[src/rtl/dispense_payout_ctrl.sv]
// dispense_payout_ctrl: drives the product motor and coin ejector after a vend,
// keeps per-item stock and pays change/refunds as 10- and 5-rupee coins.
module dispense_payout_ctrl #(
    parameter int MOTOR_CYCLES = 8,
    parameter int STOCK_MAX    = 31,
    parameter int INIT_STOCK   = 0,
    parameter int WATER_COST   = 15,
    parameter int SODA_COST    = 20,
    parameter int LEMON_COST   = 25
) (
    input  logic       clk,
    input  logic       reset,
    input  logic [1:0] product,
    input  logic       give,
    input  logic [4:0] change,
    input  logic       restock_en,
    input  logic [1:0] restock_sel,
    input  logic [4:0] restock_qty,
    input  logic       coin_ack,
    output logic       motor_en,
    output logic [1:0] motor_sel,
    output logic       coin10_eject,
    output logic       coin5_eject,
    output logic [4:0] water_avail,
    output logic [4:0] soda_avail,
    output logic [4:0] lemon_avail,
    output logic       busy,
    output logic       done,
    output logic       stock_fault,
    output logic       req_dropped,
    output logic       payout_err
);
    localparam int CW = MOTOR_CYCLES > 1 ? $clog2(MOTOR_CYCLES) : 1;

    typedef enum logic [2:0] {IDLE, MOTOR, PAY, WAIT_ACK, DONE} state_t;

    state_t          state, state_nxt;
    logic [1:0]      prod_q, item_q, item_nxt;
    logic            give_q;
    logic [5:0]      remaining, rem_nxt, cost;
    logic [CW-1:0]   cnt, cnt_nxt;
    logic [4:0]      stock [1:3];
    logic [4:0]      stock_nxt [1:3];
    logic [4:0]      sel_stock;
    logic            vend_req, refund_req, dec_ok, fault_set, err_set, drop_set;

    function automatic logic [4:0] upd(input logic [4:0] s, input logic dec, input logic [4:0] add);
        logic [6:0] t;
        t = {2'b0, s} + {2'b0, add} - {6'b0, dec};
        return t > 7'(STOCK_MAX) ? 5'(STOCK_MAX) : t[4:0];
    endfunction

    assign vend_req   = product != 2'd0 && prod_q == 2'd0;
    assign refund_req = give && !give_q;
    assign sel_stock  = product == 2'd1 ? stock[1] : product == 2'd2 ? stock[2] : stock[3];
    assign cost       = product == 2'd1 ? 6'(WATER_COST) : product == 2'd2 ? 6'(SODA_COST) : 6'(LEMON_COST);
    assign dec_ok     = state == IDLE && vend_req && sel_stock != 5'd0;

    for (genvar i = 1; i <= 3; i++) begin : g_stock
        assign stock_nxt[i] = upd(stock[i], dec_ok && product == 2'(i),
                                  restock_en && restock_sel == 2'(i) ? restock_qty : 5'd0);
        always_ff @(posedge clk or posedge reset)
            if (reset) stock[i] <= 5'(INIT_STOCK);
            else       stock[i] <= stock_nxt[i];
    end

    assign water_avail  = stock[1];
    assign soda_avail   = stock[2];
    assign lemon_avail  = stock[3];
    assign motor_en     = state == MOTOR;
    assign motor_sel    = motor_en ? item_q : 2'd0;
    assign coin10_eject = state == PAY && remaining >= 6'd10;
    assign coin5_eject  = state == PAY && remaining < 6'd10 && remaining >= 6'd5;
    assign busy         = state != IDLE;
    assign done         = state == DONE;

    always_comb begin
        state_nxt = state;
        rem_nxt   = remaining;
        cnt_nxt   = cnt;
        item_nxt  = item_q;
        fault_set = 1'b0;
        err_set   = 1'b0;
        drop_set  = state != IDLE && (vend_req || refund_req);
        case (state)
            IDLE: begin
                if (vend_req) begin
                    item_nxt = product;
                    if (sel_stock != 5'd0) begin
                        state_nxt = MOTOR;
                        cnt_nxt   = CW'(MOTOR_CYCLES - 1);
                        rem_nxt   = {1'b0, change};
                    end else begin
                        // empty item: refund its price along with the change
                        fault_set = 1'b1;
                        rem_nxt   = {1'b0, change} + cost;
                        state_nxt = PAY;
                    end
                end else if (refund_req) begin
                    rem_nxt   = {1'b0, change};
                    state_nxt = PAY;
                end
            end
            MOTOR: begin
                if (cnt == '0) state_nxt = PAY;
                else           cnt_nxt   = cnt - 1'b1;
            end
            PAY: begin
                if (remaining >= 6'd10) begin
                    rem_nxt   = remaining - 6'd10;
                    state_nxt = WAIT_ACK;
                end else if (remaining >= 6'd5) begin
                    rem_nxt   = remaining - 6'd5;
                    state_nxt = WAIT_ACK;
                end else begin
                    err_set   = remaining != 6'd0;
                    rem_nxt   = 6'd0;
                    state_nxt = DONE;
                end
            end
            WAIT_ACK: if (coin_ack) state_nxt = PAY;
            DONE:     state_nxt = IDLE;
            default:  state_nxt = IDLE;
        endcase
    end

    always_ff @(posedge clk or posedge reset) begin
        if (reset) begin
            state       <= IDLE;
            prod_q      <= 2'd0;
            give_q      <= 1'b0;
            remaining   <= 6'd0;
            cnt         <= '0;
            item_q      <= 2'd0;
            stock_fault <= 1'b0;
            req_dropped <= 1'b0;
            payout_err  <= 1'b0;
        end else begin
            state       <= state_nxt;
            prod_q      <= product;
            give_q      <= give;
            remaining   <= rem_nxt;
            cnt         <= cnt_nxt;
            item_q      <= item_nxt;
            stock_fault <= fault_set;
            req_dropped <= req_dropped | drop_set;
            payout_err  <= payout_err | err_set;
        end
    end
endmodule

[config.mk]
export PLATFORM = asap7
export DESIGN_NAME = dispense_payout_ctrl
export DESIGN_NICKNAME = d
export VERILOG_FILES = /design/src/rtl/dispense_payout_ctrl.sv
export SDC_FILE = /design/constraint.sdc
export NUM_CORES = 1
export LEC_CHECK = 0
export BUFFER_PORTS_ARGS = -buffer_cell BUFx4_ASAP7_75t_R
export CAP_MARGIN = 20
export CORE_MARGIN = 3
export CORE_UTILIZATION = 25
export CORNER = TC
export CTS_CLUSTER_DIAMETER = 50
export DETAILED_ROUTE_END_ITERATION = 7
export GPL_TIMING_DRIVEN = 0
export PLACE_DENSITY_LB_ADDON = 0.3
export SKIP_LAST_GASP = 1
export SYNTH_ARGS = -nofsm -noshare
export SYNTH_HDL_FRONTEND = slang
export SYNTH_SLANG_ARGS = --single-unit
[constraint.sdc]
# times in ps, capacitances in fF
create_clock -name clk -period 720 [get_ports clk]
set_input_delay 72 -clock clk [delete_from_list [all_inputs] [get_ports clk]]
set_output_delay 72 -clock clk [all_outputs]
set_load 3 [all_outputs]
* Yosys cells after proc, flatten, opt, wreduce, memory -nomap -nowiden
Cells that the tools add are included.
Operators by class: reductions and logical operators 29, mux-type cells 35, eq/ne operators 16, bitwise operators 2, $lt $le $gt $ge 6, $add $sub $neg 10
Operators by type and width (count):
- two-way mux 5 bit | 9
- two-way mux 6 bit | 5
- two-way mux 3 bit | 9
- adder 5 x 5 -> 6 bit | 4
- greater-than comparator 7 x 5 -> 1 bit, second input constant | 3
- subtractor 6 x 1 -> 7 bit | 3
- logical AND 1 bit | 14
- one-hot mux 3 bit (4 select lines) | 1
- one-hot mux 6 bit (2 select lines) | 1
- == test 2 bit, second input constant | 4
- == test 3 x 2 -> 1 bit, second input constant | 2
- greater-or-equal comparator 6 x 3 -> 1 bit, second input constant | 1
- greater-or-equal comparator 6 x 4 -> 1 bit, second input constant | 1
- zero test 3 bit | 2
- less-than comparator 6 x 4 -> 1 bit, second input constant | 1
- two-way mux 1 bit | 6
- != test 2 bit, second input constant | 3
- one-hot mux 3 bit (2 select lines) | 1
- nonzero test 2 bit | 3
- nonzero test 6 bit | 1
- subtractor 6 x 3 -> 6 bit, second input constant | 1
- subtractor 6 x 4 -> 6 bit, second input constant | 1
- nonzero test 5 bit | 1
- == test 2 x 1 -> 1 bit, second input constant | 2
- 15 further kinds | 19
Storage, ports and cells: register bits 35, input bits 19, word-level logic and storage cells 110

* Depth between registers and ports, before layout
Gate-level depths: netlist (run 1).
depth in word-level cells 9, mapped depth 13, gate-level depth less buffers 12

* Worst setup path before layout (run 1)
OpenSTA, ideal clock, no wires.
kind input to register, start input port product[1], end register stock, in the netlist lemon_avail[4], data arrival time 384.6 ps, cell stages on the path 12, setup slack 308.6 ps, setup time 26.9 ps, cell sequence BUFx6f > OA211x2 > BUFx6f > AND2x4 > AND3x2 > AND2x2 > AND5x1 > AO21x1 > FAx1 > XNOR2x2 > XNOR2x2 > NAND3x2
RTL lines:
- start, declared | RTL line 13 | input logic [1:0] product,
- end signal, assigned by index | RTL line 63 | if (reset) stock[i] <= 5'(INIT_STOCK);
- end signal, assigned by index | RTL line 64 | else stock[i] <= stock_nxt[i];
- end, declared | RTL line 42 | logic [4:0] stock [1:3];

==> results.cfg, run 1 <==
[placed_design]
pre_cts_ws_ps = 267
dpl.hpwl_microns = 870
gp_congestion = 0.557
place_area_sq_um = 54.3
dp_cells = 521
io_buffers = 43

[sta]
setup_viol = 0
maxSlewViolCount = 0
fin_crit_sh = 0.585
hold_viol_final = 0
fin_ws_ps = 299
finClkSkew_ps = 3.84
max_slew.worst_pin.slew_ps = 95.8
slew_headroom = 0.700
rsz0062_at_grt = false
fin_crit_ps = 421
timing.hold.ws_ps = 21.0
tns_ps = 0
fmax_mhz = 2370

[synth]
synth_top_area_share = 0.293
ys_types = 36
yosysWarnings = 1
synth_seq_cells = 35
synth_area_per_cell_sq_um = 0.131
ys_seq_area_frac = 0.293
synthFlopType = DFFASRHQNx1
syn-instance-count = 346
yosys.area.top_type = DFFASRHQNx1
synthTopCellsByArea = DFFASRHQNx1 29%, XNOR2x2 10%, OR3x1 5.2%
syn_area_sq_um = 45.2
async_flop_share = 1.00

[detailed_routing]
viasPerCell = 6.20
ant_nets = 0
dr.pass1.iters = 4
wl_m3_microns = 471
drt-total-wl_microns = 1040
top_layer = M5
m2_length_microns = 436
routed-wl-m4_microns = 96
first_iter_violations = 87
vias = 3278
wire_per_inst_microns = 1.96
post-route-drc-count = 0

[hold_path]
min_path_type = input port to flop

[global_routing]
grt_pass1_wl_microns = 1630
grt_overflow = 0
gr-usage-all-layers = 0.0332
grt_max_degree = 16
grt_pass1_vias = 3150

[worst_setup_path]
path_class = flop to flop
crit_required_ps = 760
cp_max_fo = 6
max_stage_delay_ps = 80
path_cells = AND3x2 > AND2x4 > AND3x2 > AND2x2 > AND5x1 > AO21x1 > FAx1 > XNOR2x2 > XNOR2x2 > NAND3x2
cp_data_arrival_time_ps = 461
start_kind = flop
slowest_stage = DFFASRHQNx1
cp-end-kind = flop

[floorplan]
die_y_microns = 19.5
start_util = 0.261
die_area_sq_um = 378
boundaryPins = 44
fp.dieW_microns = 19.5
core-area_sq_um = 174
rows = 48

[clock_network]
ctsHoldBuffers = 0
cts_max_level = 2
insertion_delay_ps = 57
cts.sink_count = 35
cts_tree = built
cts_resized = 0
postCtsSetupBuffers = 0
clockBufferDepth = 2
cts_buffers = 5
clk_pin_slew_worst_paths_ps = 25
root_buffer = BUFx4

[power]
p_leak_nw = 41.0
p_int_mw = 0.294
p_sw_frac = 0.411
irDropWorstVdd_mv = 1.70
seq_power_share = 0.242
power.switching_mw = 0.205
p_clk_frac = 0.082
comb_power_share = 0.676
p_total_mw = 0.499
power_density_mw_per_mm2 = 9040

[cells_and_area]
final_core_util = 0.318
multi_input_area_sq_um = 28.8
regArea_sq_um = 13.3
finalNetCount = 458
instances_no_fill = 529
fin_area_sq_um = 55.2
n_antenna_cell = 0
fill_cells = 862
area_delta_synth_final_pct = 22.0
drive_gt1_frac = 0.386

[run_status]
status = complete, no violations

[run]
drv_cap = 0
final timing paths:
path,start,to,slack [ps],cells past startpoint
setup reg to reg,state[2],lemon_avail[4],299,10
min in group asynchronous,reset,stock_fault,34,2
max in group asynchronous,reset,remaining[3],616,3
setup / recovery,state[2],lemon_avail[4],299,10
hold / removal,product[1],prod_q[1],21,1
hold reg to reg,req_dropped,req_dropped,55,1
sequential cells by signal, indices dropped and copies added (netlist names):
| register | flops |
|---|---|
| remaining | 6 |
| lemon_avail | 5 |
| soda_avail | 5 |
| water_avail | 5 |
| cnt | 3 |
| state | 3 |
| item_q | 2 |
| prod_q | 2 |
| give_q | 1 |
| payout_err | 1 |
| req_dropped | 1 |
| stock_fault | 1 |
cells in the mapped netlist (all sizes together) (10+ instances only):
cell and n:
DFFASRHQN 35, AND2 23, OR3 27, AO21 16, INV 50, OR2 11
NAND2 24, NOR2 10, AND3 25, OA21 11, XNOR2 29
kinds of logic after synthesis:
kind of cell | after synthesis | share of synthesized area
xor gates and xnor gates | 34 | 0.121
buffers and inverters | 59 | 0.0686
AOI/OAI and AO/OA | 67 | 0.170
and+or+nand+nor | 138 | 0.301
adders and majority gates | 12 | 0.0461
other | 1 | 0.000967
DFF | 35 | 0.293
power by group through the flow:
stage	combinational (mW)	sequential (mW)	clock (mW)
after floorplan	0.285	0.117	0
after global placement	0.337	0.123	0
after detailed placement	0.340	0.123	0
after CTS	0.341	0.121	0.0421
after global routing	0.355	0.123	0.0440
final	0.337	0.121	0.0411
routing by layer:
metal  track usage  vias to the layer above
M1               -                     1285
M2          0.0728                     1828
M3          0.0617                      142
M4          0.0171                       23
M5          0.0106                        0
M6               0                        0
M7               0                        -
layout by cell type, fill, tap and decap left out, types with 2 or more instances in the layout:
master,synthesis,layout
AO221x1,3,3
OR3x1,27,27
AND3x2,3,3
NAND2x1,24,24
XNOR2x2,29,29
BUFx4,0,48
AO32x1,4,4
OA21x2,11,11
AO22x1,4,4
OA211x2,9,9
NAND3x1,2,2
AND3x1,22,22
DFFASRHQNx1,35,35
MAJx2,5,5
NOR2x1,10,10
AND4x1,4,4
NAND3x2,5,5
BUFx10,0,2
INVx1,48,48
BUFx6f,3,3
XOR2x2,5,5
AND5x1,4,4
BUFx2,5,5
OAI21x1,5,5
OR2x2,11,11
OR4x1,3,3
AO21x1,16,16
OAI22x1,3,3
AOI21x1,9,9
AND2x2,21,21
FAx1,7,7
TIEHIx1,1,35
INVx2,2,2
AND2x4,2,2
worst max-delay path, delay by kind of cell, from the launching register on:
kind	cells	cell delay (ps)
AND/OR/NAND/NOR	6	203
AO/OA/AOI/OAI	1	24
flip-flops	1	80
adder cells (fa/ha/maj)	1	21
XOR/XNOR	2	72
layout make-up:
type	instances	area share
repair buffers	45	0.0869
tie cells	35	0.0277
multi-input cells	251	0.522
clock inverters	2	0.00343
clock buffers	6	0.0124
well taps	96	0.0507
plain buffers	9	0.0161
flip-flops and latches	35	0.240
inverters	50	0.0401
Note: power is estimated with default switching activity, not from simulation.
==> run 2: changes to the inputs <==
ABC_AREA = 1   (was default)
clock period = 397 ps   (was 720 ps; I/O delays follow)
==> run 2 against run 1 <==
Net effect:
- synthesized area rose by 3.3%
- worst setup slack got worse by 280 ps
- hold slack got worse by 13 ps
- critical path type unchanged
- register-to-register slack got worse by 280 ps
- combinational power rose by 87%
- largest power group unchanged
- clock skew fell by 0.83 ps
- global-route usage fell by 0.17 points
- via count rose by 1.6%
==> results.cfg, run 2 <==
[worst_setup_path]
path_class = flop to flop
max_stage_delay_ps = 64
cp_data_arrival_time_ps = 417
cpMostUsedCell = OAI21x1
start_kind = flop
slowest_stage = DFFASRHQNx1
cp_max_fo = 5
crit_required_ps = 435
cp-end-kind = flop
path_cells = AND3x1 > INVx2 > NOR2x2 > INVx5 > NOR3x2 > NAND3x1 > INVx4 > OAI21x1 > OAI21x1 > INVx1 > FAx1 > XNOR2x2 > OAI21x1

[clock_network]
clockBufferDepth = 2
cts_buffers = 5
cts.sink_count = 35
cts_tree = built
clk_pin_slew_worst_paths_ps = 21
insertion_delay_ps = 56
root_buffer = BUFx4
cts_max_level = 2

[hold_path]
min_path_type = input port to flop

[detailed_routing]
ant_nets = 0
first_iter_violations = 45
wl_m3_microns = 443
post-route-drc-count = 0
viasPerCell = 5.64
vias = 3332
m2_length_microns = 395
dr.pass1.iters = 2
drt-total-wl_microns = 1000
wire_per_inst_microns = 1.69
routed-wl-m4_microns = 122

[floorplan]
start_util = 0.260
die_y_microns = 19.7
rows = 49
boundaryPins = 44
fp.dieW_microns = 19.7
die_area_sq_um = 387
core-area_sq_um = 180

[sta]
hold_viol_final = 0
fin_crit_sh = 0.955
maxSlewViolCount = 0
fmax_mhz = 2640
slew_headroom = 0.662
max_slew.worst_pin.slew_ps = 108
rsz0062_at_grt = true
fin_crit_ps = 379
finClkSkew_ps = 3.00
setup_viol = 0

[run]
drv_cap = 0

[cells_and_area]
regMostFlops = remaining
area_delta_synth_final_pct = 23.6
mostFrequentLayoutCells = 79 x INVx1, 48 x BUFx4, 43 x NOR2x1, 35 x DFFASRHQNx1, 35 x TIEHIx1
drive_gt1_frac = 0.286
largest_reg_flops = 6
final_core_util = 0.321
n_antenna_cell = 0
finalNetCount = 518
final_common_cell = INVx1

[placed_design]
io_buffers = 43
dpl.hpwl_microns = 848
gp_congestion = 0.517

[synth]
yosysWarnings = 1
ys_seq_area_frac = 0.284
synth_top_area_share = 0.284
synth_seq_cells = 35
synth.most_common_cell = INVx1
synth_area_per_cell_sq_um = 0.118
syn_area_sq_um = 46.7
async_flop_share = 1.00
yosys.area.top_type = DFFASRHQNx1
synthFlopType = DFFASRHQNx1
ys_types = 35
yosys-top-cells-count = 80 x INVx1, 43 x NOR2x1, 35 x DFFASRHQNx1, 34 x NAND2x1, 28 x AO21x1
synthTopCellsByArea = DFFASRHQNx1 28%, NOR2x1 8.0%, INVx1 7.5%
syn-instance-count = 395

[global_routing]
grt_pass1_wl_microns = 1560
grt_pass1_vias = 3187
grt_max_degree = 36
gr-usage-all-layers = 0.0315
grt_overflow = 0

[power]
p_total_mw = 0.909
p_leak_nw = 42.0
irDropWorstVdd_mv = 2.59
power_density_mw_per_mm2 = 15700

[run_status]
status = complete, no violations
[run 2: worst paths after layout]
path	start	end	slack, ps	cells past startpoint
worst max-delay path	state[2]	soda_avail[4]	18	13
worst min register to register	remaining[3]	remaining[3]	57	1
max in group asynchronous	reset	remaining[0]	289	4
worst min-delay path	give	give_q	8	2
worst max register to register	state[2]	soda_avail[4]	18	13
min in group asynchronous	reset	cnt[0]	13	2
[run 2: timing repair]
action / CTS / global route
cloned: 0 / 0
hold buffers: 3 / 0
setup endpoints to repair: 2 / 2
pin swaps: 0 / 1
endpoints found under the hold margin: 3 / 0
gates resized for setup: 0 / 2
setup buffers: 3 / 5
[run 2: per-stage QoR]
stage	cell area [sq um]	cells	setup TNS, ps	setup WS, ps	hold slack [ps]
final	57.8	591	0	17.7	7.60
after global routing	57.8	591	-4.18	-3.98	5.44
after CTS	56.9	584	0	6.30	6.28
after detailed placement	55.5	570	-53.1	-18.9	53.1
after global placement	55.5	570	-38.4	-16.2	53.0
after floorplan	48.2	429	0	4.57	29.3
[run 2: critical path: cells and delay by family, from the launching register on]
| family | cells | cell delay, ps |
|---|---|---|
| AND/OR/NAND/NOR | 4 | 114 |
| flip-flops | 1 | 64 |
| buffers and inverters | 4 | 62 |
| AO/OA/AOI/OAI | 3 | 48 |
| XOR/XNOR | 1 | 43 |
| adder cells (fa/ha/maj) | 1 | 26 |
[run 2: logic make-up after synthesis]
group | after synthesis | synth area share
compound gates | 87 | 0.204
xor+xnor | 24 | 0.0823
fa+ha+maj | 7 | 0.0306
buf+inv | 94 | 0.0989
flops | 35 | 0.284
other cells | 1 | 0.000936
simple gates | 147 | 0.300
[run 2: where the power goes]
group / total (mW) / switching, mW / internal, mW
sequential: 0.201 / 0.0340 / 0.167
combinational: 0.631 / 0.345 / 0.286
clock: 0.0770 / 0.0350 / 0.0420
[run 2: layer usage]
metal | part of all wire | track usage | vias up
M7 | 0 | 0 | -
M6 | 0 | 0 | 0
M5 | 0.039 | 0.0103 | 0
M4 | 0.12 | 0.0205 | 20
M3 | 0.44 | 0.0569 | 108
M2 | 0.39 | 0.0670 | 1827
M1 | - | - | 1377
[run 2: cell type report]
| type | count | area (sq um) |
|---|---|---|
| Fill cell | 877 | 122 |
| Multi-Input combinational cell | 265 | 28.9 |
| Sequential cell | 35 | 13.3 |
| Timing Repair Buffer | 56 | 5.60 |
| Inverter | 89 | 4.20 |
| Tap cell | 98 | 2.86 |
| Tie cell | 35 | 1.53 |
| Clock buffer | 8 | 0.933 |
| Buffer | 5 | 0.437 |
==> run 3: changes to the inputs <==
clock period = 360 ps   (was 397 ps; I/O delays follow)
==> run 3 against run 2 <==
Net effect:
- the run now ends with setup timing unresolved
- critical path depth unchanged
- total power increased by 17%
- final cell count increased by 4.2%
- worst setup slack got worse by 24 ps
- die area unchanged
- register-to-register slack got worse by 24 ps
- combinational power increased by 18%
- hold slack got worse by 4.2 ps
- sequential share of layout area decreased by 1.1 points
- count of clock-buffer cells in the layout unchanged
==> results.cfg, run 3 (synthesis gave the netlist of run 2 again) <==
[detailed_routing]
wl_m3_microns = 460
viasPerCell = 5.71
m2_length_microns = 404
dr.pass1.iters = 4
first_iter_violations = 47
ant_nets = 0
post-route-drc-count = 0
drt-total-wl_microns = 1030
vias = 3518
wire_per_inst_microns = 1.67
routed-wl-m4_microns = 121

[cells_and_area]
n_antenna_cell = 0
regMostFlops = remaining
drive_gt1_frac = 0.330
final_common_cell = INVx1
multi_input_area_sq_um = 29.2
fin_area_sq_um = 60.6
finalNetCount = 543
fill_cells = 880
largest_reg_flops = 6
mostFrequentLayoutCells = 76 x INVx1, 48 x BUFx4, 43 x NOR2x1, 35 x DFFASRHQNx1, 35 x TIEHIx1
area_delta_synth_final_pct = 29.6
regArea_sq_um = 13.3

[floorplan]
core-area_sq_um = 180
die_area_sq_um = 387
start_util = 0.260
die_y_microns = 19.7
rows = 49
fp.dieW_microns = 19.7
boundaryPins = 44

[clock_network]
cts_tree = built
cts_buffers = 5
cts_max_level = 2
clk_pin_slew_worst_paths_ps = 24
insertion_delay_ps = 58
root_buffer = BUFx4
clockBufferDepth = 2
cts.sink_count = 35

[global_routing]
grt_max_degree = 36
grt_pass1_vias = 3262
gr-usage-all-layers = 0.0329
grt_pass1_wl_microns = 1630
grt_overflow = 0

[run_status]
status = complete, but fails checks
failed_checks = setup timing

[sta]
hold_viol_final = 0
maxSlewViolCount = 0
setup_viol = 1
fmax_mhz = 2730
fin_crit_sh = 1.02
fin_crit_ps = 366
rsz0062_at_grt = true
fin_ws_ps = -6.27
slew_headroom = 0.737
finClkSkew_ps = 3.98
max_slew.worst_pin.slew_ps = 84.2
tns_ps = -6.27

[worst_setup_path]
rr_startpoint = state[2]
cp_data_arrival_time_ps = 405
cp-end-kind = flop
crit_required_ps = 399
critPathLaunch = state[2]
path_class = flop to flop
cp_max_fo = 4
start_kind = flop

[run]
drv_cap = 0

[placed_design]
gp_congestion = 0.517
pre_cts_ws_ps = -53.8
io_buffers = 43
place_area_sq_um = 55.6
dpl.hpwl_microns = 844

[power]
p_leak_nw = 46.5
power_density_mw_per_mm2 = 17600
irDropWorstVdd_mv = 3.36

[hold_path]
min_path_type = input port to flop
hold_start = product[0]
==> run 3: cell types whose count changed in the layout (fill, tap and decap cells not counted) <==
| cell | before | now |
|---|---|---|
| BUFx3 | 8 | 29 |
| BUFx10 | 0 | 4 |
| INVx1 | 79 | 76 |
| INVx2 | 6 | 9 |
| BUFx8 | 2 | 0 |
| NAND3x1 | 4 | 2 |
| NAND3x2 | 2 | 4 |
| BUFx2 | 8 | 9 |
| BUFx6f | 3 | 4 |
==> run 3: stage by stage <==
| stage | hold WS (ps) | std cells | power, mW | util |
|---|---|---|---|---|
| finish | 3.36 | 616 | 1.06 | 0.337 |
| global route | 0.0431 | 616 | 1.12 | 0.337 |
| CTS | 0.611 | 603 | 1.05 | 0.329 |
| detailed placement | 49.4 | 570 | 0.913 | 0.309 |
| global placement | 49.3 | 570 | 0.906 | 0.309 |
| floorplan | 25.6 | 429 | 0.795 | - |
==> run 3: worst max-delay path, stage by stage, from the launching register on <==
cell         delay, ps
DFFASRHQNx1         63
AND3x1              34
INVx2               14
NOR2x2              22
INVx5               12
NOR3x2              27
BUFx6f              25
NAND3x2             12
XOR2x2              30
OAI21x1             18
INVx2               12
FAx1                24
XNOR2x2             42
OAI21x1              8
==> run 3: path summary, 6_finish.rpt <==
check,end,slack (ps),depth (start not counted)
worst max register to register,lemon_avail[4],-6,13
max in group asynchronous,req_dropped,243,5
min in group asynchronous,lemon_avail[1],18,3
worst min register to register,remaining[3],57,1
worst max-delay path,lemon_avail[4],-6,13
worst min-delay path,prod_q[0],3,2
==> run 3: layer usage <==
metal | vias to the layer above | share of wire | global-route usage
M3 | 140 | 0.45 | 0.0585
M4 | 24 | 0.12 | 0.0200
M7 | - | 0 | 0
M5 | 0 | 0.041 | 0.0123
M2 | 1929 | 0.39 | 0.0707
M1 | 1425 | - | -
M6 | 0 | 0 | 0
==> run 3: final cells by class <==
class | instances | share of cell area
inverter | 89 | 0.0700
tap | 98 | 0.0472
multi-input combinational | 265 | 0.482
timing repair buffer | 81 | 0.131
clock buffer | 8 | 0.0185
tie | 35 | 0.0253
buffer | 5 | 0.00722
sequential | 35 | 0.219
==> run 3: report_power, final <==
part | leakage, nW | internal, mW | switching [mW]
Combinational | 38.5 | 0.349 | 0.395
Clock | 1.52 | 0.0598 | 0.0414
Sequential | 6.49 | 0.184 | 0.0348
==> run 3: repair_timing <==
item	4_1_cts	5_1_grt
endpoints found under the hold margin	3	9
endpoints found under the setup margin	8	8
hold buffers	3	2
pin swaps	15	12
gates resized for setup	3	3
setup buffers	22	9
